`src/rtl/pipelined_inst_decoder.sv`:
```
// KGP-RISC decode stage: splits an instruction into fields and control flags behind a
// one-entry valid/ready output register, with a load-use bubble inserter and branch flush.
module pipelined_inst_decoder #(
  parameter int REG_W        = 5,
  parameter int FUNC_W       = 4,   // bits [3:1] are interpreted, so at least 4
  parameter int IMM_W        = 16,
  parameter int DATA_W       = 32,
  parameter int STALL_CYCLES = 1,
  localparam int INST_W      = 2 + 2*REG_W + FUNC_W + IMM_W
) (
  input  logic              clk,
  input  logic              rst,
  input  logic              in_valid,
  output logic              in_ready,
  input  logic [INST_W-1:0] inst,
  input  logic              flush,
  output logic              out_valid,
  input  logic              out_ready,
  output logic [1:0]        opcode,
  output logic [REG_W-1:0]  rs,
  output logic [REG_W-1:0]  rt,
  output logic [REG_W-1:0]  shamt,
  output logic [FUNC_W-1:0] func,
  output logic [DATA_W-1:0] offset,
  output logic              mem_read,
  output logic              mem_write,
  output logic              reg_write,
  output logic              is_branch
);

  localparam int FUNC_LSB = IMM_W;
  localparam int RT_LSB   = FUNC_LSB + FUNC_W;
  localparam int RS_LSB   = RT_LSB + REG_W;
  localparam int OP_LSB   = RS_LSB + REG_W;

  localparam int CNT_W = (STALL_CYCLES < 1) ? 1 : $clog2(STALL_CYCLES + 1);

  localparam logic [1:0] OP_ALU   = 2'b00;
  localparam logic [1:0] OP_LOAD  = 2'b01;
  localparam logic [1:0] OP_STORE = 2'b10;
  localparam logic [1:0] OP_BRANCH= 2'b11;

  typedef struct packed {
    logic [1:0]        opcode;
    logic [REG_W-1:0]  rs;
    logic [REG_W-1:0]  rt;
    logic [REG_W-1:0]  shamt;
    logic [FUNC_W-1:0] func;
    logic [DATA_W-1:0] offset;
    logic              mem_read;
    logic              mem_write;
    logic              reg_write;
    logic              is_branch;
  } bundle_t;

  // Raw instruction fields
  logic [1:0]        f_op;
  logic [REG_W-1:0]  f_rs;
  logic [REG_W-1:0]  f_rt;
  logic [FUNC_W-1:0] f_func;
  logic [IMM_W-1:0]  f_off;
  logic [DATA_W-1:0] f_sext;

  assign f_op   = inst[OP_LSB +: 2];
  assign f_rs   = inst[RS_LSB +: REG_W];
  assign f_rt   = inst[RT_LSB +: REG_W];
  assign f_func = inst[FUNC_LSB +: FUNC_W];
  assign f_off  = inst[0 +: IMM_W];
  assign f_sext = DATA_W'($signed(f_off));

  bundle_t dec;
  logic    uses_rs;
  logic    uses_rt;

  always_comb begin
    // NOTE: every output of this block gets a default first, so no path can leave one
    // unassigned and infer a latch.
    dec        = '0;
    uses_rs    = 1'b0;
    uses_rt    = 1'b0;
    dec.opcode = f_op;
    unique case (f_op)
      OP_ALU: begin
        dec.rs        = f_rs;
        dec.func      = f_func;
        dec.reg_write = 1'b1;
        uses_rs       = 1'b1;
        if (f_func[3]) begin
          dec.shamt = f_rt;
        end else begin
          dec.rt  = f_rt;
          uses_rt = 1'b1;
        end
        if (f_func[2:1] == 2'b10) dec.offset = f_sext;
      end
      OP_LOAD: begin
        dec.rs        = f_rs;
        dec.rt        = f_rt;
        dec.func      = f_func;
        dec.offset    = f_sext;
        dec.mem_read  = 1'b1;
        dec.reg_write = 1'b1;
        uses_rs       = 1'b1;
      end
      OP_STORE: begin
        dec.rs        = f_rs;
        dec.rt        = f_rt;
        dec.func      = f_func;
        dec.offset    = f_sext;
        dec.mem_write = (f_func == FUNC_W'(1));
        uses_rs       = 1'b1;
        uses_rt       = 1'b1;
      end
      OP_BRANCH: begin
        dec.is_branch = 1'b1;
        if (f_func[3]) begin
          dec.rs     = f_rs;
          dec.rt     = f_rt;
          dec.offset = f_sext;
          uses_rs    = 1'b1;
          uses_rt    = 1'b1;
        end else if (f_func[3:1] == 3'b000) begin
          dec.offset = f_sext;
        end else if (f_func[3:1] == 3'b001) begin
          // return: no operands
        end else begin
          dec.rs     = f_rs;
          dec.offset = f_sext;
          uses_rs    = 1'b1;
        end
      end
      default: ;
    endcase
  end

  // Load-use hazard state
  logic [CNT_W-1:0] cnt;
  logic [REG_W-1:0] ld_dst;
  logic             hazard;
  logic             accept;
  logic             load_sets_dst;

  // A zero destination can never match because ld_dst is only written with nonzero values.
  assign hazard = (cnt != '0) && in_valid && (ld_dst != '0) &&
                  ((uses_rs && (dec.rs == ld_dst)) || (uses_rt && (dec.rt == ld_dst)));

  assign in_ready      = !rst && !flush && !hazard && (!out_valid || out_ready);
  assign accept        = in_valid && in_ready;
  assign load_sets_dst = (f_op == OP_LOAD) && (f_rt != '0);

  bundle_t out_q;

  always_ff @(posedge clk) begin
    // NOTE: state registers use non-blocking assignment so every flop samples the
    // pre-edge values regardless of statement order.
    if (rst) begin
      out_q     <= '0;
      out_valid <= 1'b0;
      cnt       <= '0;
      ld_dst    <= '0;
    end else if (flush) begin
      out_valid <= 1'b0;
      cnt       <= '0;
    end else begin
      if (accept) begin
        out_q     <= dec;
        out_valid <= 1'b1;
      end else if (out_ready) begin
        out_valid <= 1'b0;
      end

      if (accept && load_sets_dst) begin
        cnt    <= CNT_W'(STALL_CYCLES);
        ld_dst <= f_rt;
      end else if (out_ready && (cnt != '0)) begin
        cnt <= cnt - CNT_W'(1);
      end
    end
  end

  assign opcode    = out_q.opcode;
  assign rs        = out_q.rs;
  assign rt        = out_q.rt;
  assign shamt     = out_q.shamt;
  assign func      = out_q.func;
  assign offset    = out_q.offset;
  assign mem_read  = out_q.mem_read;
  assign mem_write = out_q.mem_write;
  assign reg_write = out_q.reg_write;
  assign is_branch = out_q.is_branch;

endmodule

```
`config.mk`:
```
export PLATFORM = ihp-sg13g2
export DESIGN_NAME = pipelined_inst_decoder
export DESIGN_NICKNAME = d
export VERILOG_FILES = /design/src/rtl/pipelined_inst_decoder.sv
export SDC_FILE = /design/constraint.sdc
export NUM_CORES = 1
export LEC_CHECK = 0
export BUFFER_PORTS_ARGS = -buffer_cell sg13g2_buf_2
export CORE_MARGIN = 20
export CORE_UTILIZATION = 50
export CTS_BUF_LIST = sg13g2_buf_8
export CTS_CLUSTER_SIZE = 7
export DETAILED_ROUTE_END_ITERATION = 8
export MAX_ROUTING_LAYER = Metal4
export PLACE_DENSITY = 0.88
export SYNTH_ARGS = -nofsm -noshare
export SYNTH_HDL_FRONTEND = slang
export SYNTH_SLANG_ARGS = --single-unit
```
`constraint.sdc`:
```
create_clock -name clk -period 2.59 [get_ports clk]
set_input_delay 0.1295 -clock clk [delete_from_list [all_inputs] [get_ports clk]]
set_output_delay 0.1295 -clock clk [all_outputs]
set_load 0.02 [all_outputs]
```
==> summary.md, run 1 <==
| Metric | Value |
|---|---|
| Status | complete, no violations |
| Reg2reg path depth | 8 |
| DPL Wire Length | ~8600 µm |
| Clk buf depth | 2 |
| Slew @ Worst Pin | about 380 ps |
| Syn Area/Cell | about 18 µm² |
| Reg power frac | a little under two thirds |
| Ant diodes | 0 |
| Layout cell share with drive strength beyond 1 | between 20% and 30% |
| Synth top area cells | dfrbpq_1 46%, mux2_1 15%, nor2b_1 9.1%, and2_1 6.6%, buf_1 3.6% |
| CP max stage delay | 230 ps |
| Final TNS setup | 0 ps |
| Vias in the first global route | ~2300 |
| Initial antenna violation count | 0 |
| Maxcap violations | 0 |
| Post-cts resize count | 0 |
| Non-Filler Instances | between 400 and 500 |
| Largest area contributor in the netlist | dfrbpq_1 |
| Die ar. | approximately 20000 µm² |
| Remaining DRCs | 0 |
| Largest family of logic cells by synthesized area | simple AND/OR/NAND/NOR gates |
| Worst Path Arrival | 1810 ps |
| Cell mode on critical path | buf_1 |
| Post-synth top flop | dfrbpq_1 |
| Maximum level of the CTS H-tree | 3 |
| Crit path max-delay family | compound AO/OA/AOI/OAI gates |
| Postcts setup bufs | 0 |
| Iter 0 DRT Violations | about 130 |
| Xor/xnor cell area share of the yosys netlist | 1.711% |
| Crit Path Class | input pin to flop |
| Filler Cell Count | 470 |
| Pre-antenna DRT Iters | 4 |
| Worst r2r src | ld_dst[0] |
| DP Cell Count | 414 |
| Max-fanout violation count | 0 |
| Tcrit/Tclk final | about 70% |
| Share of the synthesized area in the top cell type | ~46% |
| P_sw | 0.2620 mW |
| Peak supply drop | about 4.3 mV |
| Leakage power | around 240 nW |
| Clock share of power | a little over a quarter |
| Tap Count | 0 |
| Fmax | between 0.5 and 0.6 GHz |
| Reg clk slew, reported paths | approximately 30 ps |
| Most frequent cells in the layout | 95 x buf_2, 51 x nor2b_1, 48 x dfrbpq_1, 48 x tiehi, 43 x mux2_1 |
| Distinct cells, synth | 31 |
| Switching Share | 16.19% |
| Synth Cell Area | 5091 µm² |
| Comb pwr share | 9.6% |
| DR WL/cell | ~25 µm |
| Routed wire length | around 10000 µm |
| Worst path depth | 10 |
| Crit Reg-Reg Endpoint | offset[11] |
| Synth Instances | approximately 280 |
| IO Pins | 96 |
| #FFs+latches synth | 48 |
| Cell row count | 25 |
| CTS tree | done |
| Worst Path Max Fanout | 7 |
| Compound-Gate Fraction of Synth Area | approximately 3.6% |
| Initial Utilization | 53.70% |
| Critical Path Sink | offset[11] |
| GP Congestion | approximately 0.66 |
| Pwr dens | 259.6 nW/µm² |
| Pins Over Slew Limit | 0 |
| Int Pwr | approximately 1.4 mW |
| FF-to-FF setup slack | between 800 and 900 ps |
| Sequential area share after synthesis | 46.19% |
| Vias per inst | 5.243 |
| RSZ-0062 raised after global routing | no |
| Final setup viols | 0 |
| CP max stage cell | buf_1 |
| Core area | 9480 µm² |
| Post-synthesis simple-gate area fraction | 23.38% |
| Worst Setup SP | inst[30] |
| PortBufs | 95 |
| GR Overflow Total | 0 |
| Clock Latency Late Sink | about 180 ps |
| Final Hold Viols | 0 |
| Slew HR | between 80% and 90% |
| Min Tclk post-route | approximately 1800 ps |
| Clk_skew | between 4 and 5 ps |
| Global-route usage over all layers | 10.10% |
| Startpoint class of the critical path | input pin |
| Critical path endpoint category | flop |
| Vias | 2218 |
| Root Driver | buf_8 |
| Mux contribution to synthesized area | 16.11% |
| Hold_buf cts | 0 |
| Die H | between 100 and 150 µm |
| First-pass GRT wire length | 15670 µm |
| Pin count of the biggest net entering global routing | 9 |
| Die width | about 140 µm |
| Num CTS Buffers | 9 |
| Crit path buffers/inverters | 4 |
| Commonest non-fill, non-tap cell in the layout | buf_2 |
| Hold crit path type | input pin to flop |
| Yosys warns | 1 |
| Final ANT Viol Nets | 0 |
| Final #Nets | 462 |
| P&R area growth vs syn | 22.45% |
| Clk sinks | between 40 and 50 |
| Cell Chain, Critical Path | buf_2, buf_1, nor2b_2, a22oi_1, a21o_1, a221oi_1, a21o_1, buf_1, buf_1, mux2_1 |
| CP Data Required Time | approximately 2600 ps |
## worst min-delay path by stage
stage	startpoint	endpoint	slack [ps]	depth (start not counted)
detailed placement	cnt	cnt	320	2
finish	flush	cnt	160	3
floorplan	flush	cnt	250	2
global placement	cnt	cnt	290	2
global route	flush	cnt	170	3
CTS	flush	cnt	160	3
## worst register-to-register path: stages, from the launching register on
cell      delay [ps]
dfrbpq_1         240
nand2b_1         110
nand4_1          110
and3_1           110
a221oi_1         170
a21o_1           200
buf_1            200
buf_1            230
mux2_1           210
## stage by stage
step | utilization (%) | setup WS, ps | cell area (µm²) | power [mW] | hold WS (ps)
after floorplan | - | 1321 | 5432 | 1.150 | 252.0
after global placement | 63.52 | 763.9 | 6022 | 1.193 | 291.0
after detailed placement | 63.52 | 654.8 | 6022 | 1.196 | 318.0
after CTS | 65.76 | 836.3 | 6234 | 1.631 | 158.9
after global routing | 65.76 | 705.6 | 6234 | 1.672 | 171.2
final | 65.76 | 828.9 | 6234 | 1.619 | 162.4
## metal layers
metal | track usage [%] | share of wire [%] | wire (µm) | vias up
Metal3 | 11.16 | 42 | 4392 | 55
Metal4 | 0 | 2.9 | 303 | 0
Metal2 | 18.78 | 55 | 5698 | 972
Metal1 | - | - | - | 1191
Metal5 | - | 0 | 0 | -
## state kept, by name, indices dropped and copies added (netlist names)
register and count:
reg_write 1, mem_read 1, rt 5, is_branch 1, offset 16, ld_dst 5, out_valid 1, mem_write 1
cnt 1, rs 5, func 4, opcode 2, shamt 5
## power by group through the flow
stage,logic [mW],clock network [mW],registers (mW)
2_1_floorplan,0.100,0,1.05
5_1_grt,0.169,0.470,1.03
4_1_cts,0.155,0.443,1.03
3_5_place_dp,0.154,0,1.04
6_report,0.155,0.431,1.03
3_3_place_gp,0.152,0,1.04
## area by class of cell
| cell class | instances | area, µm² | share of cell area [%] |
|---|---|---|---|
| Timing Repair Buffer | 116 | 1014 | 16.27 |
| Sequential cell | 48 | 2351 | 37.72 |
| Tie cell | 48 | 348.4 | 5.588 |
| Clock buffer | 9 | 212.3 | 3.405 |
| Inverter | 5 | 27.22 | 0.4366 |
| Multi-Input combinational cell | 197 | 2281 | 36.58 |
## Yosys cell counts (2+ instances only)
cell type,n
nor2b_1,51
dfrbpq_1,48
mux2_1,43
and2_1,37
buf_1,25
nor2_1,9
nand2b_1,8
a21oi_1,6
nand2_1,6
inv_1,5
buf_16,4
o21ai_1,4
xnor2_1,4
a21o_1,3
a221oi_1,3
and3_1,3
nand3_1,3
and4_1,2
buf_8,2
mux2_2,2
nor4_1,2
or2_1,2
or4_1,2
xor2_1,2
## logic make-up (layout without fill, tap and decap cells)
| family | Yosys count | after routing |
|---|---|---|
| AND/OR/NAND/NOR | 129 | 129 |
| AO/OA/AOI/OAI | 17 | 17 |
| buffers and inverters | 37 | 130 |
| XOR/XNOR | 6 | 6 |
| other | 1 | 48 |
| flip-flops | 48 | 48 |
| multiplexers | 45 | 45 |
Note: power is estimated with default switching activity, not from simulation.
==> run 2: changes to the inputs <==
--- a/config.mk
+++ b/config.mk
@@ -7,12 +7,12 @@
 export LEC_CHECK = 0
 export BUFFER_PORTS_ARGS = -buffer_cell sg13g2_buf_2
 export CORE_MARGIN = 20
-export CORE_UTILIZATION = 50
+export CORE_UTILIZATION = 49
 export CTS_BUF_LIST = sg13g2_buf_8
 export CTS_CLUSTER_SIZE = 7
 export DETAILED_ROUTE_END_ITERATION = 8
 export MAX_ROUTING_LAYER = Metal4
-export PLACE_DENSITY = 0.88
+export PLACE_DENSITY = 0.9
 export SYNTH_ARGS = -nofsm -noshare
 export SYNTH_HDL_FRONTEND = slang
 export SYNTH_SLANG_ARGS = --single-unit
==> constraint.sdc (replaced) <==
create_clock -name clk -period 1.57 [get_ports clk]
set_input_delay 0.0785 -clock clk [delete_from_list [all_inputs] [get_ports clk]]
set_output_delay 0.0785 -clock clk [all_outputs]
set_load 0.02 [all_outputs]
==> summary.md, run 2 (synthesis gave the netlist of run 1 again) <==
| Metric | Value |
|---|---|
| Die H | 141.9 µm (+0.73%) |
| Crit path max-delay family | compound AO/OA/AOI/OAI gates |
| Status | complete, no violations |
| IO Pins | 96 (unchanged) |
| Layout cell share with drive strength beyond 1 | 26.70% (+1.2 points) |
| Clk sinks | 48 (unchanged) |
| PortBufs | 95 (unchanged) |
| Cell row count | 26 (+4.0%) |
| Root Driver | buf_8 |
| Final ANT Viol Nets | 0 (unchanged) |
| Vias | 2153 (-2.9%) |
| Maxcap violations | 0 (unchanged) |
| Final #Nets | 466 (+0.87%) |
| FF-to-FF setup slack | 90 ps (-790 ps) |
| Clock Latency Late Sink | 170 ps (about the same) |
| Post-route total power | 2.675 mW (+65%) |
| CP Data Required Time | 1620 ps (-1020 ps) |
| Pre-antenna DRT Iters | 4 (unchanged) |
| Cell Chain, Critical Path | nand2b_1, nand4_1, and3_1, a221oi_1, a21o_2, buf_8, buf_4, mux2_1 |
| Pwr dens | 423.7 nW/µm² (+63%) |
| Vias per inst | 5.042 (-3.8%) |
| Hold crit path type | input pin to flop |
| Commonest non-fill, non-tap cell in the layout | buf_2 |
| Pin count of the biggest net entering global routing | 9 (unchanged) |
| Vias in the first global route | 2297 (-1.8%) |
| Slew HR | 83.60% (-1.2 points) |
| Pre-CTS setup slack | 20.20 ps (-634.7 ps) |
| Final Hold Viols | 0 (unchanged) |
| GP Congestion | 0.6475 (-1.4%) |
| Filler Cell Count | 526 (+12%) |
| Crit Path Class | flop to flop |
| Pins Over Slew Limit | 0 (unchanged) |
| Worst setup margin | 92.65 ps (-736.3 ps) |
| DR WL/cell | 24.04 µm (-2.2%) |
| P&R area growth vs syn | 24.02% |
| Most frequent cells in the layout | 96 x buf_2, 51 x nor2b_1, 48 x dfrbpq_1, 48 x tiehi, 43 x mux2_1 |
| Global-route usage over all layers | 9.832% (-0.26 points) |
| GR Overflow Total | 0 (unchanged) |
| CP max stage delay | 220 ps (about the same) |
| RSZ-0062 raised after global routing | no |
| CTS tree | done |
| Iter 0 DRT Violations | 154 (+23%) |
| Clk_skew | 3.023 ps (-1.028 ps) |
| Largest register FFs | 16 (unchanged) |
| Non-Filler Instances | 427 (+0.95%) |
| Tcrit/Tclk final | a little over nine tenths |
| Worst Path Max Fanout | 8 (+1) |
| Maximum level of the CTS H-tree | 3 (unchanged) |
| Ant diodes | 0 (unchanged) |
| Final setup viols | 0 (unchanged) |
| CP max stage cell | dfrbpq_1 |
| Die width | 141.9 µm (+0.73%) |
| Remaining DRCs | 0 (unchanged) |
| Reg clk slew, reported paths | 30 ps (about the same) |
| Clk buf depth | 2 (unchanged) |
| Fmax | around 0.68 GHz |
| Final TNS setup | 0 ps (unchanged) |
| Hold_buf cts | 0 (unchanged) |
| Initial antenna violation count | 0 (unchanged) |
| DPL Wire Length | 8494 µm (-1.4%) |
| Tap Count | 0 (unchanged) |
| Postcts setup bufs | 0 (unchanged) |
| Min Tclk post-route | around 1500 ps |
| Critical path endpoint category | flop |
| Slew @ Worst Pin | 411.1 ps (+29.35 ps) |
| Routed wire length | 10270 µm (-1.2%) |
| Max-fanout violation count | 0 (unchanged) |
| Worst Path Arrival | 1530 ps (-280 ps) |
| Core area | 10000 µm² (+5.5%) |
| First-pass GRT wire length | 15410 µm (-1.7%) |
| Num CTS Buffers | 9 (unchanged) |
| DP Cell Count | 418 (+0.97%) |
| Crit path buffers/inverters | 2 (-2) |
| Die ar. | 20140 µm² (+1.5%) |
| Leakage power | 266.7 nW (+9.6%) |
| Peak supply drop | 5.304 mV (+23%) |
| Startpoint class of the critical path | flop |
| Initial Utilization | 50.91% (-2.8 points) |
-- run 2: changes by cell type in the layout (fill, tap and decap cells not counted) --
| cell | change |
|---|---|
| a21o_1 | -1 |
| buf_2 | +1 |
| buf_4 | +2 |
| buf_8 | +2 |
| buf_1 | -1 |
| a21o_2 | +1 |
-- run 2: power by group --
part	internal (mW)	total (mW)	switching [mW]
Combinational	0.129	0.263	0.134
Sequential	1.69	1.70	0.00988
Clock	0.421	0.708	0.287
Total	2.24	2.68	0.431
-- run 2: metal layers --
metal	track usage (%)	vias up	wire length, µm
Metal5	-	-	0
Metal4	0.1644	0	218
Metal3	9.975	38	3970
Metal2	19.31	912	6077
Metal1	-	1203	-
-- run 2: final timing paths --
check	startpoint	endpoint	cells after the start
max	ld_dst[0]	offset[0]	8
min	flush	cnt	3
max reg2reg	ld_dst[0]	offset[0]	8
min reg2reg	cnt	cnt	2
-- run 2: cell type report --
cell class,instances,area [µm²],area share (%)
clock buffers,9,212.3,3.362
inverters,5,27.22,0.4310
multi-input cells,197,2283,36.15
flip-flops and latches,48,2351,37.24
tie cells,48,348.4,5.517
repair buffers,120,1092,17.30
-- run 2: worst register-to-register path, delay by kind of cell, from the launching register on --
kind | cells | stage delay, ps
compound gates | 2 | 390
simple gates | 3 | 340
buf+inv | 2 | 230
flops | 1 | 220
mux | 1 | 170
-- run 2: per-stage QoR --
stage / util (%) / cell area, µm² / hold slack (ps)
after floorplan: - / 5432 / 201.0
after global placement: 60.92 / 6093 / 277.7
after detailed placement: 60.92 / 6093 / 291.0
after CTS: 63.04 / 6305 / 102.3
after global routing: 63.14 / 6314 / 109.7
final: 63.14 / 6314 / 108.9
-- run 2: timing repair --
| action | 4_1_cts | 5_1_grt |
|---|---|---|
| endpoints found under the setup margin | 0 | 31 |
| gates resized for setup | 0 | 3 |
| endpoints found under the hold margin | 0 | 0 |
